[config.mk]
export PLATFORM = ihp-sg13g2
export DESIGN_NAME = alu_seq_ctrl
export DESIGN_NICKNAME = d
export VERILOG_FILES = /design/src/rtl/alu_seq_pkg.sv /design/src/rtl/alu_seq_ctrl.sv
export SDC_FILE = /design/constraint.sdc
export NUM_CORES = 1
export LEC_CHECK = 0
export BUFFER_PORTS_ARGS = -buffer_cell sg13g2_buf_2
export CAP_MARGIN = 10
export CORE_UTILIZATION = 52
export CTS_BUF_LIST = sg13g2_buf_2
export DETAILED_ROUTE_END_ITERATION = 10
export PLACE_DENSITY = 0.91
export SLEW_MARGIN = 20
export SYNTH_ARGS = -nofsm -noshare
export SYNTH_HDL_FRONTEND = slang
export SYNTH_SLANG_ARGS = --single-unit
[constraint.sdc]
create_clock -name clk -period 1.16 [get_ports clk]
set_clock_uncertainty 0.1 [all_clocks]
set_input_delay 0.058 -clock clk [delete_from_list [all_inputs] [get_ports clk]]
set_output_delay 0.058 -clock clk [all_outputs]
set_load 0.02 [all_outputs]
[src/rtl/alu_seq_pkg.sv]
`default_nettype none
// ============================================================================
//  Module      : alu_seq_pkg
//  Description : Shared definitions for the ALU operand/opcode sequencer.
//                Holds the state encoding, the control-flag bundle and the
//                Moore decode from state to control flags.
//  Revision    : 1.0 - initial release
// ============================================================================
package alu_seq_pkg;

    localparam int c_state_w = 3;

    localparam logic [c_state_w-1:0] c_st_idle = 3'd0;
    localparam logic [c_state_w-1:0] c_st_clr  = 3'd1;
    localparam logic [c_state_w-1:0] c_st_lda  = 3'd2;
    localparam logic [c_state_w-1:0] c_st_ldb  = 3'd3;
    localparam logic [c_state_w-1:0] c_st_ldop = 3'd4;
    localparam logic [c_state_w-1:0] c_st_exec = 3'd5;
    localparam logic [c_state_w-1:0] c_st_rd   = 3'd6;
    localparam logic [c_state_w-1:0] c_st_done = 3'd7;

    typedef enum logic [c_state_w-1:0] {
        S_IDLE = c_st_idle,
        S_CLR  = c_st_clr,
        S_LDA  = c_st_lda,
        S_LDB  = c_st_ldb,
        S_LDOP = c_st_ldop,
        S_EXEC = c_st_exec,
        S_RD   = c_st_rd,
        S_DONE = c_st_done
    } state_t;

    // Single-bit control outputs, all Moore functions of the state.
    typedef struct packed {
        logic ready;
        logic bus_oe;
        logic rs1;
        logic rs2;
        logic rs3;
        logic lrst;
        logic alu_oe;
        logic done;
    } ctrl_t;

    // Value the control flags take while the sequencer sits in state s.
    function automatic ctrl_t decode_ctrl(input state_t s);
        ctrl_t c;
        c = '0;
        case (s)
            S_IDLE: c.ready  = 1'b1;
            S_CLR:  c.lrst   = 1'b1;
            S_LDA: begin
                c.bus_oe = 1'b1;
                c.rs1    = 1'b1;
            end
            S_LDB: begin
                c.bus_oe = 1'b1;
                c.rs2    = 1'b1;
            end
            S_LDOP: begin
                c.bus_oe = 1'b1;
                c.rs3    = 1'b1;
            end
            S_RD:   c.alu_oe = 1'b1;
            S_DONE: c.done   = 1'b1;
            default: c = '0;
        endcase
        return c;
    endfunction

endpackage
`default_nettype wire

[src/rtl/alu_seq_ctrl.sv]
`default_nettype none
// ============================================================================
//  Module      : alu_seq_ctrl
//  Description : Sequencer for the ALU operand/opcode register bank. Per
//                accepted start it drives A, B and the opcode onto the shared
//                bus with the matching load strobe, waits EXEC_CYC settle
//                cycles, enables the ALU onto the bus and captures the result.
//                All control outputs are registered so they change cleanly
//                on the clock edge that enters each state.
//  Revision    : 1.0 - initial release
// ============================================================================
module alu_seq_ctrl
    import alu_seq_pkg::*;
#(
    parameter int W        = 4,
    parameter int EXEC_CYC = 1
) (
    input  logic         clk,
    input  logic         grst,
    input  logic         start,
    input  logic         clr,
    input  logic [W-1:0] a_in,
    input  logic [W-1:0] b_in,
    input  logic [W-1:0] op_in,
    input  logic [W-1:0] bus_in,
    output logic         ready,
    output logic [W-1:0] bus_out,
    output logic         bus_oe,
    output logic         rs1,
    output logic         rs2,
    output logic         rs3,
    output logic         lrst,
    output logic         alu_oe,
    output logic [W-1:0] result,
    output logic         done
);

    localparam int                 c_cnt_w    = $clog2(EXEC_CYC + 1);
    localparam logic [c_cnt_w-1:0] c_cnt_last = c_cnt_w'(EXEC_CYC - 1);

    // Reset value of the control flags: idle, ready, nothing driven.
    localparam ctrl_t c_ctrl_rst = '{ready: 1'b1, default: 1'b0};

    state_t         r_state;
    state_t         w_next;
    ctrl_t          r_ctrl;
    logic [W-1:0]   r_bus;
    logic [W-1:0]   w_bus_nxt;
    logic [W-1:0]   r_b;
    logic [W-1:0]   r_op;
    logic [W-1:0]   r_result;
    logic [c_cnt_w-1:0] r_cnt;

    // State register.
    always_ff @(posedge clk or posedge grst) begin
        if (grst) begin
            r_state <= S_IDLE;
        end else begin
            r_state <= w_next;
        end
    end

    // Next-state logic and the bus value for the state being entered.
    // Operand A goes straight from a_in into the bus register on the
    // accepting edge, so only B and the opcode need their own latches.
    always_comb begin
        w_next    = r_state;
        w_bus_nxt = '0;
        case (r_state)
            S_IDLE: begin
                if (clr) begin
                    w_next = S_CLR;
                end else if (start) begin
                    w_next = S_LDA;
                end
            end
            S_CLR:  w_next = S_IDLE;
            S_LDA:  w_next = S_LDB;
            S_LDB:  w_next = S_LDOP;
            S_LDOP: w_next = S_EXEC;
            S_EXEC: begin
                if (r_cnt == c_cnt_last) begin
                    w_next = S_RD;
                end
            end
            S_RD:   w_next = S_DONE;
            S_DONE: w_next = S_IDLE;
            default: w_next = S_IDLE;
        endcase

        case (w_next)
            S_LDA:  w_bus_nxt = a_in;
            S_LDB:  w_bus_nxt = r_b;
            S_LDOP: w_bus_nxt = r_op;
            default: w_bus_nxt = '0;
        endcase
    end

    // Registered Moore outputs, decoded from the state being entered.
    always_ff @(posedge clk or posedge grst) begin
        if (grst) begin
            r_ctrl <= c_ctrl_rst;
            r_bus  <= '0;
        end else begin
            r_ctrl <= decode_ctrl(w_next);
            r_bus  <= w_bus_nxt;
        end
    end

    // Operand latches: captured only on the edge that accepts a start.
    always_ff @(posedge clk or posedge grst) begin
        if (grst) begin
            r_b  <= '0;
            r_op <= '0;
        end else if (r_state == S_IDLE && !clr && start) begin
            r_b  <= b_in;
            r_op <= op_in;
        end
    end

    // Settle counter: runs only while in EXEC, parked at zero otherwise.
    always_ff @(posedge clk or posedge grst) begin
        if (grst) begin
            r_cnt <= '0;
        end else if (r_state == S_EXEC) begin
            r_cnt <= r_cnt + 1'b1;
        end else begin
            r_cnt <= '0;
        end
    end

    // Result capture at the end of the ALU read cycle; held otherwise.
    always_ff @(posedge clk or posedge grst) begin
        if (grst) begin
            r_result <= '0;
        end else if (r_state == S_RD) begin
            r_result <= bus_in;
        end
    end

    assign ready   = r_ctrl.ready;
    assign bus_oe  = r_ctrl.bus_oe;
    assign rs1     = r_ctrl.rs1;
    assign rs2     = r_ctrl.rs2;
    assign rs3     = r_ctrl.rs3;
    assign lrst    = r_ctrl.lrst;
    assign alu_oe  = r_ctrl.alu_oe;
    assign done    = r_ctrl.done;
    assign bus_out = r_bus;
    assign result  = r_result;

endmodule
`default_nettype wire

[ihp-sg13g2_excerpts/config.mk]
# From ihp-sg13g2/config.mk (excerpt)
# The design's config.mk overrides what is set with ?=.
export DONT_USE_CELLS += \
sg13g2_lgcp_1 \
sg13g2_sighold \
sg13g2_slgcp_1 \
sg13g2_dfrbp_2
export IO_PLACER_V ?= Metal2
export IO_PLACER_H ?= Metal3
export MIN_ROUTING_LAYER    ?= Metal2
export MAX_ROUTING_LAYER    ?= Metal5
[ihp-sg13g2_excerpts/tech.lef]
# From ihp-sg13g2/lef/sg13g2_tech.lef (excerpt)
LAYER Metal2
  TYPE ROUTING ;
  DIRECTION VERTICAL ;
  PITCH 0.48 ;
  WIDTH 0.20 ;
END Metal2
LAYER Metal3
  TYPE ROUTING ;
  DIRECTION HORIZONTAL ;
  PITCH 0.42 ;
  WIDTH 0.20 ;
END Metal3
LAYER Metal4
  TYPE ROUTING ;
  DIRECTION VERTICAL ;
  PITCH 0.48 ;
  WIDTH 0.20 ;
END Metal4
LAYER Metal5
  TYPE ROUTING ;
  DIRECTION HORIZONTAL ;
  PITCH 0.42 ;
  WIDTH 0.20 ;
END Metal5
# From ihp-sg13g2/lef/sg13g2_stdcell.lef (excerpt)
SITE CoreSite
  CLASS CORE ;
  SIZE 0.48 BY 3.78 ;
END CoreSite
[ihp-sg13g2_excerpts/setRC.tcl]
# From ihp-sg13g2/setRC.tcl (excerpt)
# kohm/um and pF/um, for estimates until the routed wires are extracted.
set_layer_rc -layer Metal2 -resistance 2.53519E-03 -capacitance 1.69121E-04
set_layer_rc -layer Metal3 -resistance 1.54329E-03 -capacitance 1.82832E-04
set_layer_rc -layer Metal4 -resistance 6.31424E-04 -capacitance 1.66454E-04
set_layer_rc -layer Metal5 -resistance 6.84051E-04 -capacitance 8.57431E-05
set_wire_rc -signal -resistance 2.07259E-03 -capacitance 1.73072E-04
set_wire_rc -clock -resistance 2.48603E-03 -capacitance 1.44812E-04
[ihp-sg13g2_excerpts/cells.lib]
/* Parts of the Liberty data used for synthesis and timing (excerpt, values as in the source).
   Cells: for some kinds of gate, the type with the most instances after synthesis (run 1). Some
   cells of the worst setup path after synthesis (run 1) are included. Delay tables are given for
   some arcs of that path. The other tables are samples, cut to their first index points. Other
   cells, attributes and tables are omitted. */
/* ihp-sg13g2/lib/sg13g2_stdcell_typ_1p20V_25C.lib */
library (sg13g2_stdcell_typ_1p20V_25C) {
  delay_model : table_lookup;
  capacitive_load_unit (1,pf);
  leakage_power_unit : "1pW";
  time_unit : "1ns";
  voltage_unit : "1V";
  input_threshold_pct_fall : 50;
  input_threshold_pct_rise : 50;
  nom_temperature : 25;
  nom_voltage : 1.2;
  output_threshold_pct_fall : 50;
  output_threshold_pct_rise : 50;
  slew_lower_threshold_pct_fall : 20;
  slew_lower_threshold_pct_rise : 20;
  slew_upper_threshold_pct_fall : 80;
  slew_upper_threshold_pct_rise : 80;
  operating_conditions (sg13g2_stdcell_typ_1p20V_25C) {
    process : 1;
    temperature : 25;
    voltage : 1.2;
  }
  lu_table_template (TIMING_DELAY_7x7ds1) {
    variable_1 : input_net_transition;
    variable_2 : total_output_net_capacitance;
  }
  power_lut_template (passive_POWER_7x1ds1) {
    variable_1 : input_transition_time;
  }
  cell (sg13g2_a21oi_1) {
    area : 9.072;
    cell_leakage_power : 114.477;
    pin (Y) {
      direction : "output";
      function : "!((A1*A2)+B1)";
    }
    pin (A1) {
      direction : "input";
      capacitance : 0.00301392;
      rise_capacitance : 0.00298592;
      fall_capacitance : 0.00304192;
    }
    pin (A2) {
      direction : "input";
      capacitance : 0.00304949;
      rise_capacitance : 0.00309582;
      fall_capacitance : 0.00300316;
    }
    pin (B1) {
      direction : "input";
      capacitance : 0.00287829;
      rise_capacitance : 0.0029488;
      fall_capacitance : 0.00280779;
    }
  }
  cell (sg13g2_dfrbpq_1) {
    area : 48.9888;
    cell_leakage_power : 510.516;
    pin (Q) {
      direction : "output";
      function : "IQ";
      timing () {
        related_pin : "CLK";
        timing_sense : non_unate;
        timing_type : rising_edge;
        cell_fall (TIMING_DELAY_7x7ds1) {
          index_1 ("0.0186, 0.0966, 0.174, 0.3294, 0.6408, 1.263, 2.5074");
          index_2 ("0.001, 0.0234, 0.039, 0.0648, 0.108, 0.18, 0.3");
          values ( \
            "0.154285, 0.209118, 0.243731, 0.300859, 0.396453, 0.555453, 0.820278", \
            "0.191894, 0.246853, 0.281603, 0.338701, 0.434144, 0.593605, 0.857955", \
            "0.217177, 0.272107, 0.306819, 0.363899, 0.459339, 0.618299, 0.883161", \
            "0.253708, 0.308658, 0.343414, 0.400468, 0.495945, 0.654813, 0.919667", \
            "0.304544, 0.359502, 0.394272, 0.451322, 0.546755, 0.705678, 0.97054", \
            "0.373717, 0.428682, 0.463415, 0.520528, 0.615938, 0.774976, 1.03977", \
            "0.460282, 0.51517, 0.549932, 0.607023, 0.702482, 0.861511, 1.12629" \
          );
        }
      }
    }
    pin (CLK) {
      direction : "input";
      capacitance : 0.00276968;
      rise_capacitance : 0.00296935;
      fall_capacitance : 0.00253673;
      internal_power () {
        rise_power (passive_POWER_7x1ds1) {
          index_1 ("0.0186, 0.0966");
          values ( \
            "0.0110468, 0.0106605" \
          );
        }
      }
    }
    pin (D) {
      direction : "input";
      capacitance : 0.00141962;
      rise_capacitance : 0.00140953;
      fall_capacitance : 0.00142972;
    }
    pin (RESET_B) {
      direction : "input";
      capacitance : 0.00508666;
      rise_capacitance : 0.00509659;
      fall_capacitance : 0.00507838;
    }
    ff (IQ,IQN) {
      clear : "RESET_B'";
      clocked_on : "CLK";
      next_state : "D";
    }
  }
  cell (sg13g2_inv_1) {
    area : 5.4432;
    cell_leakage_power : 63.0032;
    pin (Y) {
      direction : "output";
      function : "!(A)";
    }
    pin (A) {
      direction : "input";
      capacitance : 0.00286745;
      rise_capacitance : 0.0029192;
      fall_capacitance : 0.00281571;
    }
  }
  cell (sg13g2_mux2_1) {
    area : 18.144;
    cell_leakage_power : 246.339;
    pin (X) {
      direction : "output";
      function : "(!S*A0)+(S*A1)";
    }
    pin (A0) {
      direction : "input";
      capacitance : 0.00278055;
      rise_capacitance : 0.00282301;
      fall_capacitance : 0.00273808;
    }
    pin (A1) {
      direction : "input";
      capacitance : 0.00288461;
      rise_capacitance : 0.0029269;
      fall_capacitance : 0.00284232;
    }
    pin (S) {
      direction : "input";
      capacitance : 0.00505031;
      rise_capacitance : 0.00509659;
      fall_capacitance : 0.00500403;
    }
  }
  cell (sg13g2_nor3_2) {
    area : 16.3296;
    pin (Y) {
      direction : "output";
      function : "!(A+B+C)";
      timing () {
        related_pin : "A";
        timing_sense : negative_unate;
        timing_type : combinational;
        cell_rise (TIMING_DELAY_7x7ds1) {
          index_1 ("0.0186, 0.0966, 0.174, 0.3294, 0.6408, 1.263, 2.5074");
          index_2 ("0.001, 0.0468, 0.078, 0.1296, 0.216, 0.36, 0.6");
          values ( \
            "0.0698204, 0.274513, 0.411829, 0.638429, 1.01783, 1.65016, 2.70379", \
            "0.0948904, 0.301871, 0.439684, 0.66699, 1.04692, 1.67923, 2.73304", \
            "0.109775, 0.323608, 0.461461, 0.688967, 1.06903, 1.70201, 2.75691", \
            "0.128533, 0.362803, 0.502901, 0.731004, 1.11134, 1.74478, 2.79978", \
            "0.149125, 0.428172, 0.57874, 0.814054, 1.19694, 1.83053, 2.88534", \
            "0.168562, 0.527175, 0.698296, 0.957682, 1.35908, 2.00138, 3.05584", \
            "0.199321, 0.666973, 0.881741, 1.18385, 1.63132, 2.31513, 3.39595" \
          );
        }
      }
    }
    pin (A) {
      direction : "input";
      capacitance : 0.00575969;
      rise_capacitance : 0.00569391;
      fall_capacitance : 0.00582547;
    }
    pin (B) {
      direction : "input";
      capacitance : 0.0057518;
      rise_capacitance : 0.00575015;
      fall_capacitance : 0.00575344;
    }
    pin (C) {
      direction : "input";
      capacitance : 0.00557185;
      rise_capacitance : 0.00574315;
      fall_capacitance : 0.00540054;
    }
  }
}
; Use of the excerpt's cells after synthesis (run 1)
[synth_cells_by_type]
columns = lib_cell, count, area_um2
row1 = dfrbpq_1, 27, 1322.7
row2 = mux2_1, 12, 217.7
row3 = inv_1, 7, 38.1
row4 = a21oi_1, 6, 54.4
row5 = nor3_2, 1, 16.3
row6 = types not in the excerpt (16), 31, 368.3
row7 = all cells, 84, 2017.6

; Cell delays on the worst setup path before layout (run 1)
; Ideal clock, no wire load.
[synth_path_start]
path_kind = register to register
launch_clock_arrival_ns = 0.0000
[synth_arcs]
columns = lib_cell, arc, edge_in_out, input_transition_ns, fanout, load_cap_pF, arc_delay_ns, t_out_ns
row1 = dfrbpq_1, CLK to Q, rise to fall, 0.0000, 1, 0.0084, 0.1635, 0.1635
row2 = buf_8, A to X, fall to fall, 0.0358, 8, 0.0287, 0.0810, 0.2445
row3 = nor3_2, A to Y, fall to rise, 0.0268, 2, 0.0057, 0.0936, 0.3381
row4 = and3_1, C to X, rise to rise, 0.0765, 1, 0.0087, 0.1506, 0.4887
row5 = buf_8, A to X, rise to rise, 0.0547, 6, 0.0428, 0.0898, 0.5785
row6 = buf_16, A to X, rise to rise, 0.0360, 10, 0.0329, 0.0707, 0.6493
row7 = mux2_1, S to X, rise to fall, 0.0230, 1, 0.0014, 0.1418, 0.7910
[synth_path_end]
arrival_time_ns = 0.7910
required_time_ns = 0.9384
path_slack_ns = 0.1473

==> flow_summary.yaml, run 1 <==
timing:
  final_hold_viol_count: 0
  fmax_mhz: 889
  slew_viol_final: 0
  finalSetupTns_ps: 0
  timing.final.crit_share_pct: 97.0
  rsz0062_at_grt: "no"
  setup_viol: 0
  fin_hold_ws_ps: 68.1
  fin_crit_ps: 1130
  worst_slew_pin_slew_ps: 225
  drv_fanout: 0
  slew_headroom_pct: 91.0
global_route:
  grt_pass1_wl_um: 6030
  grt_max_degree: 9
  first_global_vias: 877
  antenna_found_initial: 0
  grt.overflow.total: 0
  globalRouteTotalUtil_pct: 6.09
floorplanning:
  start_util_pct: 53.9
  die_h_um: 97.3
  taps: 0
  core_area_mm2: 0.00374
  die_area_mm2: 0.00947
  row_count: 16
  io_pins: 36
  die_x_um: 97.3
power_and_ir_drop:
  switchingPower_uw: 729
  seqPwrFrac_pct: 63.4
  cellLeakagePower_nw: 91.0
  p_int_mw: 2.30
  ir_drop_uv: 6510
  pwr-share-clk_pct: 8.6
  swShare_pct: 24.0
  cellPowerDensity_mw_per_mm2: 1140
  pwr-share-comb_pct: 28.0
cells_and_area:
  layout.nets: 169
  area_delta_synth_final_pct: 31.3
  layout-drive-gt1-share_pct: 29.7
  fin_area_mm2: 0.00265
  layout_common_cells: "42 x buf_2, 27 x dfrbpq_1, 18 x dlygate4sd3_1, 12 x mux2_1, 8 x inv_1"
  fin_util_pct: 70.7
  diodes: 0
  layout_commonest_cell: "buf_2"
run:
  drv_cap: 0
setup_path:
  cp.required_ps: 1140
  end_kind: "register"
  critPathLaunch: "clr"
  startpoint_type: "input pin"
  reg2reg_from: "r_state[1]"
  cp_max_fo: 6
  crit_type: "in -> reg"
  cp_data_arrival_time_ps: 1110
cts:
  postCtsSetupBuffers: 0
  cts_tree: "done"
  htree_levels: 2
  cts-root-to-sink-buffers: 2
  clkTransAtPathRegs_ps: 70
  numCtsBuffers: 5
  root_buffer: "buf_2"
  clk_latency_ps: 200
  clock_sinks: 27
yosys:
  ys_ff_latch: 27
  netlist_instances: 84
  avgSynthCellArea_um2: 24.0
  ys_types: 21
  ys_seq_area_share_pct: 65.6
  syn_area_mm2: 0.00202
  yosysWarnings: 1
  synth.net_count: 104
routing:
  drtAntennaViolNets: 0
  avgRoutedWirePerCell_um: 25.8
  drt_iter0_drc: 78
  via_per_inst: 5.74
  drc: 0
  route.vias.total: 849
  drtPass1Iterations: 4
  wl_um: 3820
min_path:
  min_path_type: "in -> async"
placement:
  place.gp.congestion: 0.478
  io_buffers: 35
  post-dp-hpwl_um: 2650
  place_area_mm2: 0.00230
status:
  status: "finished, final reports clean"
[path summary, 6_finish.rpt]
kind	end	slack (ps)	depth (start not counted)
worst max-delay path	r_b[1]	30	6
worst min-delay path	result[0]	70	2
worst max register to register	bus_out[1]	60	4
worst min register to register	r_cnt	210	1
max in group asynchronous	rs2	590	3
min in group clk	r_cnt	210	1
[critical path, stage by stage]
cell	delay, ps
dlygate4sd3_1	360
buf_2	90
nor3_2	90
and3_2	200
buf_2	130
mux2_1	180
[cells in the mapped netlist]
| cell | count | share of area [%] |
|---|---|---|
| nor3_2 | 1 | 0.81 |
| and3_1 | 1 | 0.63 |
| or3_1 | 1 | 0.63 |
| or2_1 | 1 | 0.45 |
| dfrbpq_1 | 27 | 66 |
| o21ai_1 | 2 | 0.90 |
| nor2_1 | 2 | 0.72 |
| a21oi_1 | 6 | 2.7 |
| xnor2_1 | 1 | 0.72 |
| mux2_1 | 12 | 11 |
| a22oi_1 | 1 | 0.54 |
| a21o_1 | 4 | 2.5 |
| nand2_1 | 5 | 1.8 |
| inv_1 | 7 | 1.9 |
| nor4_1 | 1 | 0.54 |
| buf_1 | 1 | 0.36 |
| nand2b_1 | 6 | 2.7 |
| buf_8 | 2 | 2.3 |
| and4_1 | 1 | 0.72 |
| buf_16 | 1 | 2.2 |
| nor2b_1 | 1 | 0.45 |
[power groups by stage]
stage	logic [mW]	registers [mW]	clock network (mW)
2_1_floorplan	0.471	2.01	0
3_3_place_gp	0.759	1.93	0
3_5_place_dp	0.787	1.94	0
4_1_cts	0.835	1.92	0.271
5_1_grt	0.923	1.95	0.300
6_report	0.849	1.92	0.260
[metrics by stage]
| stage | cells | power [mW] | setup slack [ps] |
|---|---|---|---|
| floorplan | 84 | 2.49 | 147 |
| global placement | 124 | 2.69 | 159 |
| detailed placement | 124 | 2.73 | 88.7 |
| CTS | 148 | 3.02 | 23.7 |
| global route | 148 | 3.17 | 5.02 |
| finish | 148 | 3.03 | 34.7 |
[cells by family after synthesis]
family          count (synthesis)  synth area share (%)
mux                            12                  10.8
flops                          27                  65.6
xor+xnor                        1                 0.719
buf+inv                        11                  6.83
compound gates                 13                  6.65
simple gates                   20                  9.44
[layout make-up]
class,count,area [um2]
Inverter,7,38.1
Fill cell,155,1100
Clock inverter,1,5.44
Multi-Input combinational cell,46,557
Clock buffer,5,45.4
Timing Repair Buffer,62,680
Sequential cell,27,1320
[repair_timing]
action | CTS | global route
endpoints found under the setup margin | 0 | 7
hold endpoints to repair | 20 | 0
resized for setup | 0 | 2
hold buffers | 18 | 0
[metal layers]
| layer | vias up | GRT usage [%] | wire [um] |
|---|---|---|---|
| Metal1 | 430 | - | - |
| Metal3 | 26 | 8.47 | 1510 |
| Metal2 | 393 | 17.0 | 2200 |
| Metal5 | - | 0 | 0 |
| Metal4 | 0 | 0 | 108 |
[state kept, by name (all words and copies together) (netlist names)]
signal and cells:
ready 1, result 4, r_cnt 1, r_state 3, rs2 1, bus_out 4, done 1, rs3 1
rs1 1, bus_oe 1, r_op 4, lrst 1, r_b 4
Power figures use the tool's default switching activity.
==> run 2: changes to the inputs <==
==> constraint.sdc (replaced) <==
create_clock -name clk -period 1.2 [get_ports clk]
set_clock_uncertainty 0.1 [all_clocks]
set_input_delay 0.06 -clock clk [delete_from_list [all_inputs] [get_ports clk]]
set_output_delay 0.06 -clock clk [all_outputs]
set_load 0.02 [all_outputs]
==> flow_summary.yaml, run 2 (synthesis gave the netlist of run 1 again) <==
placement:
  place.gp.congestion: 0.478
  post-dp-hpwl_um: 2670
  placed_cells: 124
  io_buffers: 35
cells_and_area:
  final_cell_count_no_fill: 148
  layout.nets: 169
  layout-drive-gt1-share_pct: 28.4
  diodes: 0
  area_delta_synth_final_pct: 31.2
  layout_common_cells: "41 x buf_2, 27 x dfrbpq_1, 18 x dlygate4sd3_1, 12 x mux2_1"
  layout_commonest_cell: "buf_2"
timing:
  final_hold_viol_count: 0
  worst_slew_pin_slew_ps: 218
  setup_viol: 0
  drv_fanout: 0
  slew_headroom_pct: 91.3
  timing.final.crit_share_pct: 93.8
  fin_crit_ps: 1130
  finalSetupTns_ps: 0
  rsz0062_at_grt: "no"
  slew_viol_final: 0
  fmax_mhz: 889
cts:
  clk_latency_ps: 200
  holdBufCountCts: 18
  postCtsSetupBuffers: 0
  clock_sinks: 27
  htree_levels: 2
  cts-root-to-sink-buffers: 2
  root_buffer: "buf_2"
  cts_tree: "done"
  numCtsBuffers: 5
  cts_resized: 0
  clkTransAtPathRegs_ps: 70
global_route:
  grt_use_metal3_pct: 8.43
  grt_pass1_wl_um: 6050
  grt_max_degree: 9
  grt.overflow.total: 0
  grt_util_metal4_pct: 0
  globalRouteTotalUtil_pct: 6.11
  first_global_vias: 899
  grt.busiest_layer: "Metal2"
  gr-usage-metal2_pct: 17.2
  antenna_found_initial: 0
routing:
  route.vias.total: 808
  drtAntennaViolNets: 0
  avgRoutedWirePerCell_um: 24.9
  wl_um: 3690
  drt_iter0_drc: 60
  drc: 0
  via_per_inst: 5.46
  drtPass1Iterations: 4
power_and_ir_drop:
  cellLeakagePower_nw: 90.5
  cellPowerDensity_mw_per_mm2: 1100
  ir_drop_uv: 6230
floorplanning:
  die_x_um: 97.3
  die_h_um: 97.3
  taps: 0
  io_pins: 36
  row_count: 16
  start_util_pct: 53.9
  core_area_mm2: 0.00374
  die_area_mm2: 0.00947
run:
  drv_cap: 0
setup_path:
  startpoint_type: "register"
  cp_max_fo: 8
  cp.required_ps: 1200
  end_kind: "register"
  cp_data_arrival_time_ps: 1120
  crit_type: "reg -> reg"
status:
  status: "finished, final reports clean"
min_path:
  min_path_type: "in -> async"
-- run 2: worst paths after layout --
path	depth (start not counted)	from	slack [ps]	endpoint
min in group clk	1	r_cnt	210	r_cnt
max in group asynchronous	3	grst	670	r_op[1]
min reg2reg	1	r_cnt	210	r_cnt
max reg2reg	4	r_state[1]	70	r_b[3]
min	2	grst	70	bus_out[1]
max	4	r_state[1]	70	r_b[3]
-- run 2: worst max-delay path, cell delays in order, from the launching register on --
cell	delay, ps
dfrbpq_1	270
nor3_2	130
and3_1	190
buf_1	140
mux2_1	180
-- run 2: area by class of cell --
cell class / instances / area, um2
clock buffer: 5 / 45.4
clock inverter: 1 / 5.44
fill: 161 / 1100
inverter: 7 / 38.1
multi-input combinational: 46 / 557
sequential: 27 / 1320
timing repair buffer: 62 / 679
-- run 2: routing by layer --
layer	share of wire, %	wire length (um)
Metal2	58	2130
Metal3	41	1530
Metal4	0.84	31
Metal5	0	0
-- run 2: report_power, final --
group          internal (mW)  switching, mW
Combinational          0.400          0.391
Clock                 0.0862          0.168
Sequential              1.73          0.145
-- run 2: per-stage QoR --
stage               util (%)  hold slack [ps]  area (um2)  worst slack, ps  total power [mW]
floorplan                  -             65.2        2020              187              2.40
global placement        61.5              149        2300              159              2.59
detailed placement      61.5              152        2300              111              2.64
CTS                     70.7             60.2        2650             89.9              2.91
global route            70.7             61.3        2650             10.2              3.06
finish                  70.7             67.4        2650             74.8              2.92
